**src/rtl/huffman_pkg.sv**
```systemverilog
// Shared types for the Huffman lookup table: entry layout and FSM states.
package huffman_pkg;
    localparam int PATH_W  = 12;
    localparam int LEN_W   = 4;
    localparam int CHAR_W  = 8;
    localparam int MAX_LEN = 12;

    typedef struct packed {
        logic [CHAR_W-1:0] chr;
        logic [LEN_W-1:0]  len;
        logic [PATH_W-1:0] path;
    } entry_t;

    typedef enum logic {W_IDLE, W_ACK} w_state_e;
    typedef enum logic [1:0] {Q_IDLE, Q_SCAN, Q_RESP} q_state_e;
endpackage

```
**src/rtl/huffman_if.sv**
```systemverilog
// Write channel from the table builder and query channel from the decoder.
interface huffman_if;
    import huffman_pkg::*;

    logic              enable;
    logic [CHAR_W-1:0] lookupTab;
    logic [LEN_W-1:0]  length;
    logic [PATH_W-1:0] path;
    logic              saveComp;
    logic              query_req;
    logic [PATH_W-1:0] query_path;
    logic [LEN_W-1:0]  query_len;
    logic              query_done;
    logic              query_hit;
    logic [CHAR_W-1:0] query_char;

    modport master (
        output enable, lookupTab, length, path,
        output query_req, query_path, query_len,
        input  saveComp, query_done, query_hit, query_char
    );

    modport slave (
        input  enable, lookupTab, length, path,
        input  query_req, query_path, query_len,
        output saveComp, query_done, query_hit, query_char
    );
endinterface

```
**src/rtl/huffman_entry_match.sv**
```systemverilog
// Masked compare of one stored entry against the latched query.
module huffman_entry_match
    import huffman_pkg::*;
(
    input  entry_t            ent_i,
    input  logic [PATH_W-1:0] path_i,
    input  logic [LEN_W-1:0]  len_i,
    output logic              hit_o
);
    logic [PATH_W-1:0] mask;

    // A shift of 12 clears every bit, so the mask covers the full path.
    assign mask  = ~({PATH_W{1'b1}} << ent_i.len);
    assign hit_o = (ent_i.len == len_i) &&
                   (((ent_i.path ^ path_i) & mask) == '0);
endmodule

```
**src/rtl/huffman_table.sv**
```systemverilog
// Entry store filled by the builder, searched one entry per cycle by the decoder.
module huffman_table
    import huffman_pkg::*;
#(
    parameter int DEPTH = 32
) (
    input  logic                   clk,
    input  logic                   n_rst,
    input  logic                   decodeDone,
    huffman_if.slave               bus,
    output logic [$clog2(DEPTH):0] entry_count,
    output logic                   table_full,
    output logic                   len_error
);
    localparam int IDXW = $clog2(DEPTH);
    localparam int CNTW = IDXW + 1;

    entry_t            mem_q [DEPTH];
    w_state_e          w_state_q;
    logic              ack_q;
    logic [CNTW-1:0]   cnt_q;
    logic              full_q;
    logic              lerr_q;
    logic              len_ok;
    logic              wr_en;

    q_state_e          q_state_q;
    logic [PATH_W-1:0] qpath_q;
    logic [LEN_W-1:0]  qlen_q;
    logic [CNTW-1:0]   snap_q;
    logic [IDXW-1:0]   idx_q;
    logic              done_q;
    logic              hit_q;
    logic [CHAR_W-1:0] char_q;
    entry_t            cur;
    logic              m_hit;
    logic              empty;
    logic              last;

    assign len_ok = (bus.length != '0) &&
                    (bus.length <= LEN_W'(MAX_LEN));
    assign wr_en  = (w_state_q == W_IDLE) && bus.enable &&
                    len_ok && !full_q && !decodeDone;

    always_ff @(posedge clk) begin
        if (wr_en) begin
            mem_q[cnt_q[IDXW-1:0]] <= '{chr:  bus.lookupTab,
                                        len:  bus.length,
                                        path: bus.path};
        end
    end

    always_ff @(posedge clk or negedge n_rst) begin
        if (!n_rst) begin
            w_state_q <= W_IDLE;
            ack_q     <= 1'b0;
            cnt_q     <= '0;
            full_q    <= 1'b0;
            lerr_q    <= 1'b0;
        end else if (decodeDone) begin
            w_state_q <= W_IDLE;
            ack_q     <= 1'b0;
            cnt_q     <= '0;
            full_q    <= 1'b0;
            lerr_q    <= 1'b0;
        end else begin
            unique case (w_state_q)
                W_IDLE: begin
                    if (bus.enable) begin
                        w_state_q <= W_ACK;
                        ack_q     <= 1'b1;
                        if (!len_ok) begin
                            lerr_q <= 1'b1;
                        end else if (!full_q) begin
                            cnt_q  <= cnt_q + 1'b1;
                            full_q <= (cnt_q == CNTW'(DEPTH - 1));
                        end
                    end
                end
                W_ACK: begin
                    w_state_q <= W_IDLE;
                    ack_q     <= 1'b0;
                end
            endcase
        end
    end

    assign cur   = mem_q[idx_q];
    assign empty = (snap_q == '0);
    assign last  = ({1'b0, idx_q} == snap_q - 1'b1);

    huffman_entry_match u_match (
        .ent_i  (cur),
        .path_i (qpath_q),
        .len_i  (qlen_q),
        .hit_o  (m_hit)
    );

    always_ff @(posedge clk or negedge n_rst) begin
        if (!n_rst) begin
            q_state_q <= Q_IDLE;
            qpath_q   <= '0;
            qlen_q    <= '0;
            snap_q    <= '0;
            idx_q     <= '0;
            done_q    <= 1'b0;
            hit_q     <= 1'b0;
            char_q    <= '0;
        end else if (decodeDone) begin
            q_state_q <= Q_IDLE;
            done_q    <= 1'b0;
        end else begin
            unique case (q_state_q)
                Q_IDLE: begin
                    if (bus.query_req) begin
                        qpath_q   <= bus.query_path;
                        qlen_q    <= bus.query_len;
                        snap_q    <= cnt_q;
                        idx_q     <= '0;
                        q_state_q <= Q_SCAN;
                    end
                end
                Q_SCAN: begin
                    // Stale slots beyond the snapshot are never compared.
                    if (!empty && m_hit) begin
                        q_state_q <= Q_RESP;
                        done_q    <= 1'b1;
                        hit_q     <= 1'b1;
                        char_q    <= cur.chr;
                    end else if (empty || last) begin
                        q_state_q <= Q_RESP;
                        done_q    <= 1'b1;
                        hit_q     <= 1'b0;
                        char_q    <= '0;
                    end else begin
                        idx_q <= idx_q + 1'b1;
                    end
                end
                Q_RESP: begin
                    q_state_q <= Q_IDLE;
                    done_q    <= 1'b0;
                end
                default: begin
                    q_state_q <= Q_IDLE;
                    done_q    <= 1'b0;
                end
            endcase
        end
    end

    assign bus.saveComp   = ack_q;
    assign bus.query_done = done_q;
    assign bus.query_hit  = hit_q;
    assign bus.query_char = char_q;
    assign entry_count    = cnt_q;
    assign table_full     = full_q;
    assign len_error      = lerr_q;
endmodule

```
**src/flat_wrapper.sv**
```systemverilog
// flat-port wrapper written by rule: the top's interface ports become plain ports
module huffman_table_flat import huffman_pkg::*;
#(
    parameter int DEPTH = 32
)
  (clk, n_rst, decodeDone, entry_count, table_full, len_error, bus_enable, bus_lookupTab, bus_length, bus_path, bus_query_req, bus_query_path, bus_query_len, bus_saveComp, bus_query_done, bus_query_hit, bus_query_char);
  huffman_if bus_i ();
  input  logic clk;
  input  logic n_rst;
  input  logic decodeDone;
  output logic [$clog2(DEPTH):0] entry_count;
  output logic table_full;
  output logic len_error;
  input wire logic [$bits(bus_i.enable)-1:0] bus_enable;
  input wire logic [$bits(bus_i.lookupTab)-1:0] bus_lookupTab;
  input wire logic [$bits(bus_i.length)-1:0] bus_length;
  input wire logic [$bits(bus_i.path)-1:0] bus_path;
  input wire logic [$bits(bus_i.query_req)-1:0] bus_query_req;
  input wire logic [$bits(bus_i.query_path)-1:0] bus_query_path;
  input wire logic [$bits(bus_i.query_len)-1:0] bus_query_len;
  output wire logic [$bits(bus_i.saveComp)-1:0] bus_saveComp;
  output wire logic [$bits(bus_i.query_done)-1:0] bus_query_done;
  output wire logic [$bits(bus_i.query_hit)-1:0] bus_query_hit;
  output wire logic [$bits(bus_i.query_char)-1:0] bus_query_char;
  assign bus_i.enable = bus_enable;
  assign bus_i.lookupTab = bus_lookupTab;
  assign bus_i.length = bus_length;
  assign bus_i.path = bus_path;
  assign bus_i.query_req = bus_query_req;
  assign bus_i.query_path = bus_query_path;
  assign bus_i.query_len = bus_query_len;
  assign bus_saveComp = bus_i.saveComp;
  assign bus_query_done = bus_i.query_done;
  assign bus_query_hit = bus_i.query_hit;
  assign bus_query_char = bus_i.query_char;
  huffman_table #(.DEPTH(DEPTH)) u_core (.clk(clk), .n_rst(n_rst), .decodeDone(decodeDone), .bus(bus_i), .entry_count(entry_count), .table_full(table_full), .len_error(len_error));
endmodule
```
**config.mk**
```make
export PLATFORM = ihp-sg13g2
export DESIGN_NAME = huffman_table_flat
export DESIGN_NICKNAME = d
export VERILOG_FILES = /design/src/rtl/huffman_pkg.sv /design/src/rtl/huffman_if.sv /design/src/rtl/huffman_entry_match.sv /design/src/rtl/huffman_table.sv /design/src/flat_wrapper.sv
export SDC_FILE = /design/constraint.sdc
export NUM_CORES = 1
export LEC_CHECK = 0
export ABC_CLOCK_PERIOD_IN_PS = 2200
export BUFFER_PORTS_ARGS = -buffer_cell sg13g2_buf_2
export CAP_MARGIN = 0
export CORE_MARGIN = 22
export CORE_UTILIZATION = 62
export DETAILED_ROUTE_END_ITERATION = 7
export PLACE_DENSITY = 0.83
export REMOVE_ABC_BUFFERS = 1
export SYNTH_ARGS = -nofsm -noshare
export SYNTH_HDL_FRONTEND = slang
export SYNTH_SLANG_ARGS = --single-unit
export TNS_END_PERCENT = 1
```
**constraint.sdc**
```tcl
create_clock -name clk -period 2.2 [get_ports clk]
set_input_delay 0.44 -clock clk [delete_from_list [all_inputs] [get_ports clk]]
set_output_delay 0.44 -clock clk [all_outputs]
set_load 0.02 [all_outputs]
```
After elaboration in Yosys (flattened, before gate mapping)

Memory sizes are Yosys's and may differ from the RTL's.
Cells that the tools add are included.

Memories: 1
Memory bits (read-only): 0
Logic and storage cells: 104
Memory bits (writable): 768
Bits in registers: 49
Input bits: 45
Bits in latches: 0

Memory list:

| name         | depth | bits a word | read ports | clocked after Yosys merged registers in | write ports | line                | text |
|---|---|---|---|---|---|---|---|
| u_core.mem_q | 32    | 24          | 1          | 0                                       | 1           | huffman_table.sv:18 | `entry_t mem_q [DEPTH];` |

Multiplexer cells: 39
Divide/modulo/power cells: 0
Add/subtract/negate cells: 3
Bitwise operators: 5
Eq/ne operators: 14
Shift operators: 1
Reductions and logical operators: 27
Magnitude comparators: 1
$mul: 0

Operators with widths:

| operator                                                             | number |
|---|---|
| 6-bit two-way mux                                                    | 5 |
| 1-bit two-way mux                                                    | 20 |
| 8-bit two-way mux                                                    | 2 |
| 5-bit two-way mux                                                    | 3 |
| 2-bit inequality test (second input constant)                        | 7 |
| 12-bit bitwise AND                                                   | 1 |
| 12-bit zero test                                                     | 1 |
| 12-bit NOT                                                           | 1 |
| 3-bit AND reduction                                                  | 4 |
| 12-bit by 4-bit << shifter with 12-bit output (first input constant) | 1 |
| 12-bit bitwise XOR                                                   | 1 |
| 5-bit one-hot mux with 2 select lines                                | 1 |
| 2-bit two-way mux                                                    | 4 |
| 2-bit nonzero test                                                   | 4 |
| 1-bit logical AND                                                    | 7 |
| 6-bit by 1-bit adder with 6-bit output (second input constant)       | 1 |
| 5-bit by 6-bit == test with 1-bit output                             | 1 |
| 6-bit by 5-bit == test with 1-bit output (second input constant)     | 1 |
| 6-bit zero test                                                      | 1 |
| 3-bit inequality test (second input constant)                        | 2 |
| 1-bit one-hot mux with 2 select lines                                | 3 |
| 6-bit by 1-bit subtractor with 6-bit output (second input constant)  | 1 |
| 5-bit by 1-bit adder with 5-bit output (second input constant)       | 1 |
| 5-bit AND reduction                                                  | 1 |
| 12 further kinds                                                     | 16 |

Logic depth before layout (Yosys ltp)

Gate-level depths: netlist of the first run.
An unclocked memory read counts as a cell.

Depth in word-level cells: 10
Mapped depth: 17
Depth with buffers taken out: 11

By module

A second synthesis of the first run with hierarchy kept.

Cells, all modules: 2638
Area, all modules: 70201.5 um^2

Modules (own cells, without submodules):

| module              | area an instance (um^2) | cells each | seq. area each (um^2) | times used |
|---|---|---|---|---|
| huffman_table       | 69735.3                 | 2601       | 40023.8               | 1 |
| huffman_entry_match | 466.2                   | 37         | 0.0                   | 1 |

Worst setup path after synthesis of the first run

Ideal clock, no wire load.

Path type: register -> register
From: reg u_core.idx_q[1]
To: reg u_core.idx_q[3]
Buffers on the path: 5
Period minus slack after synthesis: 2.043 ns
Arrival: 1.911 ns
Stages on the path, launching flop included: 16
Setup slack: 0.157 ns
Data required time: 2.068 ns
Cell sequence: dfrbpq_1 > buf_16 > buf_16 > buf_16 > mux4_1 > mux4_1 > a21oi_2 > xnor2_1 > nor4_2 > nand4_1 > a221oi_1 > buf_8 > a21oi_2 > a21o_1 > buf_4 > o21ai_1

Word-level cells in the longest chain between the ends: 9
Elaborated cells on any way between the ends: 18
Classes of those cells: add/sub (1); eq/ne (4); shift (1); mux (3); bitwise (3); reduce/logical (5); memory (1)

Ends and longest elaborated chain:

| what                                          | line                      | text |
|---|---|---|
| start, declared                               | huffman_table.sv:31       | `logic [IDXW-1:0] idx_q;` |
| start signal, assigned                        | huffman_table.sv:136      | `idx_q <= idx_q + 1'b1;` |
| memory read 32 x 24 bit                       | --                        |  |
| 12-bit by 4-bit << shifter with 12-bit output | huffman_entry_match.sv:13 | `assign mask = ~({PATH_W{1'b1}} << ent_i.len);` |
| 12-bit NOT                                    | huffman_entry_match.sv:13 |  |
| 12-bit bitwise AND                            | huffman_entry_match.sv:15 | `(((ent_i.path ^ path_i) & mask) == '0);` |
| 12-bit zero test                              | huffman_entry_match.sv:15 |  |
| 1-bit logical AND                             | huffman_entry_match.sv:14 | `assign hit_o = (ent_i.len == len_i) &&` |
| 1-bit logical AND                             | huffman_table.sv:125      | `if (!empty && m_hit) begin` |
| 2-bit inequality test (no source line)        | --                        |  |
| 5-bit AND reduction (no source line)          | --                        |  |

Parallel ways exist; a longest one is shown, timed or not. The select of a mux whose other input is x is not followed.
A chain may end at the register's enable or synchronous reset.

Worst setup path in the final report of the first run

From: reg u_core.idx_q[1]
To: reg u_core.char_q[5] (netlist: u_core.bus.query_char[5])

Word-level cells in the longest chain between the ends: 9
Elaborated cells on any way between the ends: 14
Classes of those cells: eq/ne (2); shift (1); mux (1); bitwise (3); reduce/logical (6); memory (1)

Ends and longest elaborated chain:

| what                                          | line                      | text |
|---|---|---|
| memory read 32 x 24 bit                       | --                        |  |
| 12-bit by 4-bit << shifter with 12-bit output | huffman_entry_match.sv:13 |  |
| 12-bit NOT                                    | huffman_entry_match.sv:13 |  |
| 12-bit bitwise AND                            | huffman_entry_match.sv:15 |  |
| 12-bit zero test                              | huffman_entry_match.sv:15 |  |
| 1-bit logical AND                             | huffman_entry_match.sv:14 |  |
| 1-bit logical AND                             | huffman_table.sv:125      |  |
| 2-bit nonzero test (no source line)           | --                        |  |
| 3-bit AND reduction (no source line)          | --                        |  |
| end signal, assigned                          | huffman_table.sv:129      | `char_q <= cur.chr;` |
| end, declared                                 | huffman_table.sv:34       | `logic [CHAR_W-1:0] char_q;` |

Parallel ways exist; a longest one is shown, timed or not.

==> metrics.log, run 1 <==
[metrics] post-route antenna net violation count: 0
[metrics] WL Metal2: 75.9 mm
[metrics] number of cells in the finished layout apart from fillers: 3795
[metrics] average detailed-routed wire length per instance: 38.1 um
[metrics] starting DRC count in detailed routing: 1490
[metrics] total number of tap cells: 0
[metrics] Die Y-Extent: between 300 and 400 um
[metrics] detail-routed via count per cell: 6.41
[metrics] worst slack at placement: -363 ps
[metrics] Yosys Warn Count: 1
[metrics] top post-synthesis cells by area: dfrbpq_1 57%, mux2_1 23%, mux4_1 9.1%
[metrics] detailed-routing iteration count for the pre-antenna-repair pass: 5
[metrics] total number of clock tree sinks: slightly above 800
[metrics] post-synthesis register bit count: approximately 820
[metrics] area of placed instances: 0.0795 mm2
[metrics] area of all sequential standard cells: 0.0400 mm2
[metrics] endpoints failing setup: 17
[metrics] sequence of cells on the critical path: buf_8, mux4_1, mux4_1, and2_1, a21oi_2, xnor2_1, nor4_2, nand4_1, a221oi_1, buf_2, a21oi_2, nor2_2, buf_8, o21ai_1
[metrics] Hold WC Path Type: in2reg
[metrics] average footprint of a synthesized cell: 26.9 um2
[metrics] number of placed I/O pins: 64
[metrics] Worst Path Required: between 2000 and 2500 ps
[metrics] CP top delay family: simple AND/OR/NAND/NOR gates
[metrics] routed vias: between 20000 and 25000
[metrics] clock insertion delay at the later pin of the skew report: 350 ps
[metrics] Worst VDD drop: a little over 10 mV
[metrics] highest net fanout along the worst path: 8
[metrics] largest net degree at the start of global routing: 17
[metrics] Critical-path top delay cell: dfrbpq_2
[metrics] total non-filler cell area in the finished layout: 0.0857 mm2
[metrics] Final Worst Setup Slack: -227 ps
[metrics] most used flip-flop cell after synthesis: dfrbpq_1
[metrics] clock tree buffer depth: 3
[metrics] power per cell area: 498 mW/mm2
[metrics] overall track demand over capacity in global routing: 0.129
[metrics] Seq pwr share: 0.500
[metrics] vias in the first global route: 25863
[metrics] outcome: finished with violations
[metrics] pins over their fanout limit: 1
[metrics] fill cell total of the finished layout: 3781
[metrics] max-slew violation count: 0
[metrics] post-route clock period utilization: 1.10
[metrics] type of the worst setup path: reg2reg
[metrics] number of antenna violations at the first check in global routing: 0
[metrics] standard-cell row count: 88
[metrics] share of final-layout standard cells stronger than drive strength 1: 0.133
[metrics] Post-Route Setup TNS: -3030 ps
[metrics] clk root buf: buf_16
[metrics] power share of the clock group: 0.304
[metrics] Die Outline Area: about 0.14 mm2
[metrics] global placement routability congestion: slightly above 0.5
[metrics] Cells after Synth: between 2000 and 3000
[metrics] clock tree from TritonCTS: done
[metrics] growth of design area from synthesis to finish: 22.1%
[metrics] overall power after layout: 42.7 mW
[metrics] PortBufs: 63
[metrics] P_int: 34.4 mW
[metrics] slew at the pin closest to its max-slew limit: 436 ps
[metrics] highest-count cells in the layout ignoring fill and taps: 902 x mux2_1, 812 x dfrbpq_1, 768 x tiehi, 247 x buf_1, 168 x mux4_1
[metrics] final number of hold-violating endpoints: 0
[metrics] remaining design rule violation count: 0
[metrics] most common library cell in the layout ignoring fill and taps: mux2_1
[metrics] buffering stage count on the worst path with inverters included: 3
[metrics] failing checks: max-fanout violations, negative setup slack
[metrics] unique cell type count in the Yosys netlist: 37
[metrics] library cell occupying the most area in the post-synthesis netlist: dfrbpq_1
[metrics] cell leakage power: 2390 nW
[metrics] die span in x: 380 um
[metrics] post-synthesis sequential area ratio: 0.571
[metrics] Switching Fraction: 0.194
[metrics] Clock Pin Slew Worst Setup and Hold Paths: 30 ps
[metrics] CP Data Arrival Time: ~2700 ps
[metrics] Logic pwr share: 0.196
[metrics] combined area of all synthesized cells: approximately 0.070 mm2
[metrics] initial cell density of the core: 0.628
[metrics] H-tree levels: 4
[metrics] first-pass GRT wire length: ~210 mm
[metrics] tightest slew margin relative to the limit: 0.826
[metrics] maximum operating frequency: about 410 MHz
[metrics] total half-perimeter wirelength after legalization and detailed placement: 108 mm
[metrics] max-cap violations: 0
[metrics] launching element type of the critical path: flip-flop
[metrics] CTS Buf Count: 120
[metrics] top cell type's share of synthesized area: 0.571
[metrics] Nets: about 3800
[metrics] Min Hold Slack: 281 ps
[metrics] delay of the slowest cell on the worst path: 250 ps
[metrics] Placed Cells: 3657
[metrics] endpoint kind of the worst setup timing path: flip-flop
[metrics] routed wl Metal4: 6.02 mm
[metrics] GR Overflow Total: 0
[metrics] area of the multi-input gates: 0.0267 mm2
[metrics] Routed Metal3 length: 62.4 mm
[metrics] total length of routed wires: 144 mm
[metrics] core region area: 0.112 mm2
[metrics] minimum clock period: 2430 ps
[metrics] post-layout utilization of the core: 0.767
[metrics] Net Switching: 8.26 mW
[metrics] Layout Skew: between 5 and 6 ps
[metrics] Ant. Diodes: 0
[metrics] RSZ-0062 raised after global routing: yes
-- worst min-delay path: stages --
cell and delay [ps]:
buf_2 70, nand2_1 50, inv_1 30
-- path summary, 6_finish.rpt --
| check | from | end | slack (ps) | cells past startpoint |
|---|---|---|---|---|
| min in group asynchronous | n_rst | u_core.bus.query_char[1]$_DFFE_PN0P_ | 310 | 1 |
| worst min register to register | u_core.snap_q[2]$_DFFE_PN0P_ | u_core.snap_q[2]$_DFFE_PN0P_ | 310 | 2 |
| worst max register to register | u_core.idx_q[1]$_DFFE_PN0P_ | u_core.bus.query_char[5]$_DFFE_PN0P_ | -230 | 14 |
| max in group asynchronous | n_rst | u_core.qlen_q[3]$_DFFE_PN0P_ | 1270 | 3 |
| worst min-delay path | bus_enable | u_core.w_state_q$_DFF_PN0_ | 280 | 3 |
| worst max-delay path | u_core.idx_q[1]$_DFFE_PN0P_ | u_core.bus.query_char[5]$_DFFE_PN0P_ | -230 | 14 |
-- kinds of logic after synthesis --
kind of cell              share of synthesized area
muxes                                         0.325
DFF                                           0.571
xor gates and xnor gates                    0.00538
other                                      0.000103
AOI/OAI and AO/OA                            0.0135
and+or+nand+nor                              0.0357
buffers and inverters                        0.0499
-- repair_timing --
action | in CTS | in global routing
pin swaps | 21 | 15
setup buffers | 8 | 0
hold buffers | 0 | 0
resized for setup | 33 | 10
setup endpoints to repair | 17 | 102
-- power groups by stage --
stage / Sequential (mW) / Combinational (mW) / Clock [mW]
floorplan: 22.0 / 6.66 / 0
global placement: 21.5 / 7.85 / 0
detailed placement: 21.5 / 7.96 / 0
CTS: 21.3 / 8.22 / 13.0
global route: 21.4 / 8.77 / 13.4
finish: 21.4 / 8.36 / 13.0
-- per-layer routing --
layer   global-route usage  share of wire
Metal2               0.321           0.53
Metal3               0.202           0.43
Metal4             0.00804          0.042
Metal5                   0        0.00057
-- sequential cells by signal, indices dropped and copies added, names as in the netlist --
name                   flops
u_core.len_error           1
u_core.bus.query_done      1
u_core.bus.query_hit       1
u_core.entry_count         6
u_core.table_full          1
u_core.qlen_q              4
u_core.w_state_q           1
u_core.qpath_q            12
u_core.bus.query_char      8
u_core.idx_q               5
u_core.bus.saveComp        1
u_core.snap_q              6
u_core.mem_q             768
u_core.q_state_q           2
-- synth_stat cells (7+ instances only) --
| cell | instances |
|---|---|
| nand3_1 | 19 |
| or2_1 | 8 |
| buf_8 | 31 |
| nor2b_1 | 15 |
| nand4_1 | 18 |
| a21oi_1 | 8 |
| buf_1 | 127 |
| and2_1 | 13 |
| mux2_1 | 903 |
| nand2_1 | 33 |
| nor4_1 | 12 |
| o21ai_1 | 59 |
| nor2_1 | 108 |
| nor3_1 | 13 |
| dfrbpq_1 | 817 |
| buf_4 | 50 |
| xnor2_1 | 19 |
| a22oi_1 | 21 |
| buf_2 | 80 |
| nand2b_1 | 20 |
| xor2_1 | 7 |
| nor4_2 | 7 |
| mux4_1 | 168 |
| inv_1 | 16 |
-- final cells by class --
type	count	share of cell area
timing repair buffer	583	0.0859
tie	768	0.0651
clock inverter	1	0.0000635
clock buffer	130	0.0688
inverter	21	0.00148
sequential	817	0.467
multi-input combinational	1475	0.311
No activity file was read; power rests on OpenSTA's default activity.
==> inputs of run 2 (changes only) <==
--- a/config.mk
+++ b/config.mk
@@ -6,12 +6,13 @@
 export NUM_CORES = 1
 export LEC_CHECK = 0
 export ABC_CLOCK_PERIOD_IN_PS = 2200
-export BUFFER_PORTS_ARGS = -buffer_cell sg13g2_buf_2
 export CAP_MARGIN = 0
 export CORE_MARGIN = 22
 export CORE_UTILIZATION = 62
+export CTS_CLUSTER_DIAMETER = 80
 export DETAILED_ROUTE_END_ITERATION = 7
-export PLACE_DENSITY = 0.83
+export DONT_BUFFER_PORTS = 1
+export PLACE_DENSITY = 0.82
 export REMOVE_ABC_BUFFERS = 1
 export SYNTH_ARGS = -nofsm -noshare
 export SYNTH_HDL_FRONTEND = slang
==> metrics.log, run 2 (synthesis gave the netlist of run 1 again) <==
[metrics] power per cell area: 501 mW/mm2 (+0.63%)
[metrics] Clock Pin Slew Worst Setup and Hold Paths: 30 ps (about the same)
[metrics] highest net fanout along the worst path: 6 (-2)
[metrics] P_int: 34.5 mW (+0.23%)
[metrics] remaining design rule violation count: 0 (unchanged)
[metrics] buffering stage count on the worst path with inverters included: 8 (+5)
[metrics] number of cells in the finished layout apart from fillers: 3664 (-3.5%)
[metrics] maximum operating frequency: 390 MHz (-5.4%)
[metrics] highest-count cells in the layout ignoring fill and taps: 903 x mux2_1, 813 x dfrbpq_1, 768 x tiehi, 186 x buf_1, 180 x buf_16
[metrics] CP Data Arrival Time: 2790 ps (+140 ps)
[metrics] Placed Cells: 3504 (-4.2%)
[metrics] Metal4 track demand over resource: 0.00335 (-0.00469)
[metrics] area of all sequential standard cells: 0.0400 mm2 (about the same)
[metrics] Switching Fraction: 0.194 (about the same)
[metrics] average detailed-routed wire length per instance: 38.6 um (+1.5%)
[metrics] first-pass GRT wire length: 207 mm (-2.5%)
[metrics] growth of design area from synthesis to finish: 21.6%
[metrics] largest net degree at the start of global routing: 50 (+33)
[metrics] routed vias: 23732 (-2.5%)
[metrics] clock tree buffer depth: 3 (unchanged)
[metrics] post-route antenna net violation count: 0 (unchanged)
[metrics] Ant. Diodes: 0 (unchanged)
[metrics] type of the worst setup path: reg2reg
[metrics] CP top delay family: compound AO/OA/AOI/OAI gates
[metrics] fill cell total of the finished layout: 3847 (+1.7%)
[metrics] PortBufs: 0 (-100%)
[metrics] Routed Metal3 length: 63.5 mm (+1.7%)
[metrics] total length of routed wires: 142 mm (-2.0%)
[metrics] starting DRC count in detailed routing: 1284 (-14%)
[metrics] global placement routability congestion: 0.526 (+3.2%)
[metrics] Die Y-Extent: 380 um (unchanged)
[metrics] detail-routed via count per cell: 6.48 (+1.0%)
[metrics] launching element type of the critical path: flip-flop
[metrics] post-layout utilization of the core: 0.763 (-0.00315)
[metrics] Logic pwr share: 0.197 (about the same)
[metrics] clock tree from TritonCTS: done
[metrics] outcome: finished with violations
[metrics] delay of the slowest cell on the worst path: 270 ps (+20 ps)
[metrics] RSZ-0062 raised after global routing: yes
[metrics] post-route clock period utilization: 1.17 (+0.0630)
[metrics] clock insertion delay at the later pin of the skew report: 360 ps (about the same)
[metrics] Die Outline Area: 0.145 mm2 (unchanged)
[metrics] fraction of Metal2 tracks used by global routing: 0.305 (-0.0155)
[metrics] number of antenna violations at the first check in global routing: 0 (unchanged)
[metrics] power share of the clock group: 0.304 (about the same)
[metrics] total half-perimeter wirelength after legalization and detailed placement: 104 mm (-3.9%)
[metrics] area of the multi-input gates: 0.0267 mm2 (unchanged)
[metrics] die span in x: 380 um (unchanged)
[metrics] max-cap violations: 0 (unchanged)
[metrics] share of final-layout standard cells stronger than drive strength 1: 0.118 (-0.0149)
[metrics] H-tree levels: 4 (unchanged)
[metrics] failing checks: max-fanout violations, negative setup slack
[metrics] vias in the first global route: 25083 (-3.0%)
[metrics] final number of hold-violating endpoints: 0 (unchanged)
[metrics] Critical-path top delay cell: a221oi_1
[metrics] Nets: 3700 (-3.4%)
[metrics] core region area: 0.112 mm2 (unchanged)
[metrics] tightest slew margin relative to the limit: 0.811 (-0.0153)
[metrics] total number of tap cells: 0 (unchanged)
[metrics] clk root buf: buf_16
[metrics] routed wl Metal4: 4.30 mm (-29%)
[metrics] CTS Hold Buffers Added: 0 (unchanged)
[metrics] sequence of cells on the critical path: buf_8, buf_8, nand2b_1, buf_4, buf_8, buf_8, o21ai_1, nor2_2, o21ai_1, nand4_1, xnor2_1, o21ai_1, a221oi_1, buf_2, a21oi_2, buf_1, a21o_1, buf_4, o21ai_1
[metrics] Min Hold Slack: 145 ps (-136 ps)
[metrics] Worst VDD drop: 11.3 mV (+9.3%)
[metrics] Final Worst Setup Slack: -365 ps (-139 ps)
[metrics] CTS Buf Count: 120 (unchanged)
[metrics] detailed-routing iteration count for the pre-antenna-repair pass: 5 (unchanged)
[metrics] initial cell density of the core: 0.628 (unchanged)
[metrics] GR Overflow Total: 0 (unchanged)
[metrics] cell leakage power: 2410 nW (+0.94%)
[metrics] max-slew violation count: 0 (unchanged)
[metrics] Net Switching: 8.28 mW (+0.17%)
[metrics] overall track demand over capacity in global routing: 0.126 (-0.00346)
[metrics] Seq pwr share: 0.499 (about the same)
[metrics] Layout Skew: 12.0 ps (+6.90 ps)
[metrics] pins over their fanout limit: 1 (unchanged)
[metrics] endpoints failing setup: 17 (unchanged)
[metrics] standard-cell row count: 88 (unchanged)
[metrics] minimum clock period: 2570 ps (+139 ps)
[metrics] Hold WC Path Type: in2reg
[metrics] endpoint kind of the worst setup timing path: flip-flop
[metrics] Largest register FFs: 768 (unchanged)
[metrics] layer with the highest usage: Metal2
[metrics] number of placed I/O pins: 64 (unchanged)
[metrics] Worst Path Required: 2420 ps (about the same)
[metrics] most common library cell in the layout ignoring fill and taps: mux2_1
[metrics] total number of clock tree sinks: 817 (unchanged)
[metrics] GR Metal3 Demand/Resource: 0.205 (+0.00343)
[metrics] WL Metal2: 73.7 mm (-3.0%)
[metrics] slew at the pin closest to its max-slew limit: 475 ps (+38.4 ps)
-- run 2: worst register-to-register path, delay by kind of cell (launching register included) --
kind            cells  stage delay (ps)
buf+inv             8              760
simple gates        3              390
compound gates      7              870
flops               1              190
xor+xnor            1              210
-- run 2: worst paths after layout --
path | slack (ps) | cells after the start | to | from
worst max-delay path | -370 | 19 | u_core.idx_q[2]$_DFFE_PN0P_ | u_core.idx_q[0]$_DFFE_PN0P_
worst min-delay path | 140 | 1 | u_core.entry_count[0]$_DFFE_PN0P_ | decodeDone
worst max register to register | -370 | 19 | u_core.idx_q[2]$_DFFE_PN0P_ | u_core.idx_q[0]$_DFFE_PN0P_
worst min register to register | 310 | 1 | u_core.mem_q[1][8]$_DFFE_PP_ | u_core.mem_q[1][8]$_DFFE_PP_
max in group asynchronous | 1930 | 0 | u_core.entry_count[2]$_DFFE_PN0P_ | n_rst
min in group asynchronous | 210 | 0 | u_core.bus.query_char[7]$_DFFE_PN0P_ | n_rst
-- run 2: power groups by stage --
stage               Sequential (mW)  Combinational [mW]  Clock [mW]
CTS                            21.4                8.05        13.0
finish                         21.4                8.42        13.0
floorplan                      22.0                6.66           0
detailed placement             21.5                7.82           0
global route                   21.4                8.81        13.5
global placement               21.5                7.69           0
-- run 2: layout make-up --
class                           instances  share of cell area
Clock buffer                          130              0.0691
Clock inverter                          1           0.0000638
Inverter                               21             0.00149
Multi-Input combinational cell       1475               0.313
Sequential cell                       817               0.469
Tie cell                              768              0.0653
Timing Repair Buffer                  452              0.0821
-- run 2: per-stage QoR --
| step | setup TNS (ps) | worst slack [ps] | power [mW] | instance area (um2) |
|---|---|---|---|---|
| after floorplan | -219440 | -4810 | 28.7 | 72300 |
| after global placement | -21920 | -388 | 29.2 | 78800 |
| after detailed placement | -36650 | -563 | 29.3 | 78800 |
| after CTS | -5200 | -365 | 42.4 | 84900 |
| after global routing | -8010 | -518 | 43.7 | 85300 |
| final | -5510 | -365 | 42.8 | 85300 |
-- run 2: metal layers --
| layer | vias to the layer above | part of all wire |
|---|---|---|
| Metal2 | 11474 | 0.52 |
| Metal5 | - | 0.0012 |
| Metal4 | 18 | 0.030 |
| Metal3 | 622 | 0.45 |
| Metal1 | 11618 | - |
-- run 2: timing repair --
| action | 4_1_cts | 5_1_grt |
|---|---|---|
| setup endpoints to repair | 17 | 45 |
| hold endpoints to repair | 0 | 0 |
| resized for setup | 20 | 28 |
| setup buffers | 10 | 20 |
| pin swaps | 10 | 28 |
==> inputs of run 3 (changes only) <==
--- a/config.mk
+++ b/config.mk
@@ -7,6 +7,7 @@
 export LEC_CHECK = 0
 export ABC_CLOCK_PERIOD_IN_PS = 2200
 export CAP_MARGIN = 0
+export CORE_ASPECT_RATIO = 0.7
 export CORE_MARGIN = 22
 export CORE_UTILIZATION = 62
 export CTS_CLUSTER_DIAMETER = 80
@@ -16,5 +17,6 @@
 export REMOVE_ABC_BUFFERS = 1
 export SYNTH_ARGS = -nofsm -noshare
 export SYNTH_HDL_FRONTEND = slang
+export SYNTH_HIERARCHICAL = 1
 export SYNTH_SLANG_ARGS = --single-unit
 export TNS_END_PERCENT = 1
==> metrics.log, run 3 <==
[metrics] failing checks: max-fanout violations, negative setup slack
[metrics] overall track demand over capacity in global routing: 0.128 (+0.00191)
[metrics] buffering stage count on the worst path with inverters included: 5 (-3)
[metrics] highest-count cells in the layout ignoring fill and taps: 869 x mux2_1, 815 x dfrbpq_1, 768 x tiehi, 166 x mux4_1, 146 x buf_1
[metrics] Die Y-Extent: 325 um (-14%)
[metrics] max-slew violation count: 0 (unchanged)
[metrics] endpoint kind of the worst setup timing path: flip-flop
[metrics] clock tree from TritonCTS: done
[metrics] clk root buf: buf_16
[metrics] average detailed-routed wire length per instance: 40.5 um (+4.9%)
[metrics] number of antenna violations at the first check in global routing: 0 (unchanged)
[metrics] Hold WC Path Type: in2reg
[metrics] WL Metal2: 73.6 mm (-0.14%)
[metrics] area of placed instances: 0.0770 mm2 (-2.3%)
[metrics] highest net fanout along the worst path: 8 (+2)
[metrics] detail-routed via count per cell: 6.63 (+2.3%)
[metrics] total non-filler cell area in the finished layout: 0.0832 mm2 (-2.5%)
[metrics] flop-to-flop setup slack: -300 ps (+60 ps)
[metrics] tightest slew margin relative to the limit: 0.777 (-0.0341)
[metrics] cell leakage power: 2520 nW (+4.7%)
[metrics] CP Data Arrival Time: 2710 ps (-80 ps)
[metrics] CTS Buf Count: 120 (unchanged)
[metrics] maximum operating frequency: 399 MHz (+2.4%)
[metrics] total number of tap cells: 0 (unchanged)
[metrics] average footprint of a synthesized cell: 26.7 um2 (-0.88%)
[metrics] launching element type of the critical path: flip-flop
[metrics] initial cell density of the core: 0.624 (-0.00325)
[metrics] CP top delay family: compound AO/OA/AOI/OAI gates
[metrics] minimum clock period: 2500 ps (-60.5 ps)
[metrics] combined area of all synthesized cells: 0.0702 mm2 (about the same)
[metrics] total length of routed wires: 146 mm (+3.4%)
[metrics] power per cell area: 527 mW/mm2 (+5.2%)
[metrics] post-layout utilization of the core: 0.741 (-0.0228)
[metrics] remaining design rule violation count: 0 (unchanged)
[metrics] routed wl Metal4: 6.11 mm (+42%)
[metrics] worst slack at placement: -420 ps (+143 ps)
[metrics] CTS Hold Buffers Added: 0 (unchanged)
[metrics] Critical-path top delay cell: dfrbpq_2
[metrics] Final Worst Setup Slack: -305 ps (+60.5 ps)
[metrics] global placement routability congestion: 0.486 (-7.6%)
[metrics] first-pass GRT wire length: 212 mm (+2.3%)
[metrics] slew at the pin closest to its max-slew limit: 560 ps (+85.4 ps)
[metrics] clock insertion delay at the later pin of the skew report: 350 ps (about the same)
[metrics] Die Outline Area: 0.145 mm2 (+0.35%)
[metrics] routed vias: 23936 (+0.86%)
[metrics] pins over their fanout limit: 1 (unchanged)
[metrics] Clock Pin Slew Worst Setup and Hold Paths: 30 ps (about the same)
[metrics] clock tree buffer depth: 3 (unchanged)
[metrics] type of the worst setup path: reg2reg
[metrics] die span in x: 446 um (+17%)
[metrics] total half-perimeter wirelength after legalization and detailed placement: 105 mm (+1.6%)
[metrics] PortBufs: 0 (unchanged)
[metrics] Worst VDD drop: 9.36 mV (-17%)
[metrics] largest net degree at the start of global routing: 50 (unchanged)
[metrics] sequence of cells on the critical path: buf_8, inv_1, buf_2, buf_4, and2_1, a221oi_1, a221oi_1, a21o_1, xor2_1, a22oi_1, a21o_1, and4_2, nand2b_2, buf_1, nor4_2, a22oi_1, o21ai_1
[metrics] Worst Path Required: 2410 ps (about the same)
[metrics] Cells after Synth: 2632 (+0.92%)
[metrics] total number of clock tree sinks: 817 (unchanged)
[metrics] post-route clock period utilization: 1.14 (-0.0275)
[metrics] outcome: finished with violations
[metrics] endpoints failing setup: 17 (unchanged)
[metrics] Largest register FFs: 768 (unchanged)
[metrics] Yosys Warn Count: 5 (+4)
[metrics] overall power after layout: 43.9 mW (+2.6%)
[metrics] GR Overflow Total: 0 (unchanged)
[metrics] area of the multi-input gates: 0.0266 mm2 (-0.12%)
[metrics] delay of the slowest cell on the worst path: 200 ps (-70 ps)
[metrics] Worst Hold Path EP: u_core/entry_count[0]$_DFFE_PN0P_
[metrics] post-route antenna net violation count: 0 (unchanged)
[metrics] Nets: 3648 (-1.4%)
[metrics] number of placed I/O pins: 64 (unchanged)
[metrics] vias in the first global route: 25259 (+0.70%)
[metrics] starting DRC count in detailed routing: 1409 (+9.7%)
[metrics] standard-cell row count: 74 (-16%)
[metrics] detailed-routing iteration count for the pre-antenna-repair pass: 6 (+1)
[metrics] max-cap violations: 0 (unchanged)
[metrics] growth of design area from synthesis to finish: 18.6%
[metrics] capture instance of the worst register-to-register path: u_core/idx_q[4]$_DFFE_PN0P_
[metrics] startpoint of the worst register-to-register path: u_core/idx_q[0]$_DFFE_PN0P_
[metrics] worst hold path cell count: 1 (unchanged)
[metrics] cell count of the worst reg-to-reg path: 17 (-2)
[metrics] most common library cell in the layout ignoring fill and taps: mux2_1
[metrics] area of all sequential standard cells: 0.0400 mm2 (about the same)
[metrics] Routed Metal3 length: 66.6 mm (+5.0%)
[metrics] Layout Skew: 9.19 ps (-2.78 ps)
[metrics] fill cell total of the finished layout: 4036 (+4.9%)
[metrics] origin of the worst min-delay path: decodeDone
[metrics] Ant. Diodes: 0 (unchanged)
[metrics] final number of hold-violating endpoints: 0 (unchanged)
[metrics] RSZ-0062 raised after global routing: yes
[metrics] share of final-layout standard cells stronger than drive strength 1: 0.110 (-0.00799)
[metrics] core region area: 0.112 mm2 (+0.55%)
[metrics] H-tree levels: 4 (unchanged)
## run 3: metrics by stage
stage / hold WS (ps) / cells / TNS [ps]
after floorplan: 291 / 3099 / -110360
after detailed placement: 309 / 3478 / -7310
after CTS: 101 / 3612 / -3350
after global routing: 102 / 3612 / -6180
final: 153 / 3612 / -4300
after global placement: 307 / 3478 / -5870
## run 3: worst max-delay path by stage
stage	from	to	slack (ps)	cells past startpoint
3_5_place_dp	u_core/idx_q[2]$_DFFE_PN0P_	u_core/idx_q[4]$_DFFE_PN0P_	-420	19
3_3_place_gp	u_core/idx_q[2]$_DFFE_PN0P_	u_core/bus.query_char[3]$_DFFE_PN0P_	-370	17
2_1_floorplan	u_core/idx_q[2]$_DFFE_PN0P_	u_core/bus.query_done$_DFFE_PN0P_	-5140	15
6_report	u_core/idx_q[0]$_DFFE_PN0P_	u_core/idx_q[4]$_DFFE_PN0P_	-300	17
5_1_grt	u_core/idx_q[2]$_DFFE_PN0P_	u_core/bus.query_char[6]$_DFFE_PN0P_	-430	18
4_1_cts	u_core/idx_q[2]$_DFFE_PN0P_	u_core/bus.query_char[6]$_DFFE_PN0P_	-240	16
## run 3: repair_timing
item / in CTS / in global routing
resized for setup: 39 / 13
endpoints found under the setup margin: 17 / 17
setup buffers: 3 / 0
gates cloned: 0 / 0
pin swaps: 8 / 11
## run 3: report_power, final
part	switching, mW	total [mW]	internal (mW)
Combinational	3.88	9.48	5.60
Sequential	0.362	21.4	21.1
Clock	4.42	13.0	8.57
## run 3: area by class of cell
class                           count  share of cell area
Multi-Input combinational cell   1498               0.320
Sequential cell                   817               0.481
Clock buffer                      130              0.0709
Inverter                           16             0.00113
Timing Repair Buffer              382              0.0598
Clock inverter                      1           0.0000872
Tie cell                          768              0.0670
## run 3: layer usage
layer	vias to the layer above	global-route usage	share of wire
Metal1	11587	-	-
Metal2	11590	0.299	0.50
Metal3	748	0.214	0.46
Metal4	11	0.00645	0.042
Metal5	-	0	0.00059
## run 3: worst register-to-register path: cells and delay by family, from the launching register on
family | cells | stage delay (ps)
AO/OA/AOI/OAI | 7 | 770
XOR/XNOR | 1 | 200
buffers and inverters | 5 | 710
flip-flops | 1 | 200
AND/OR/NAND/NOR | 4 | 500
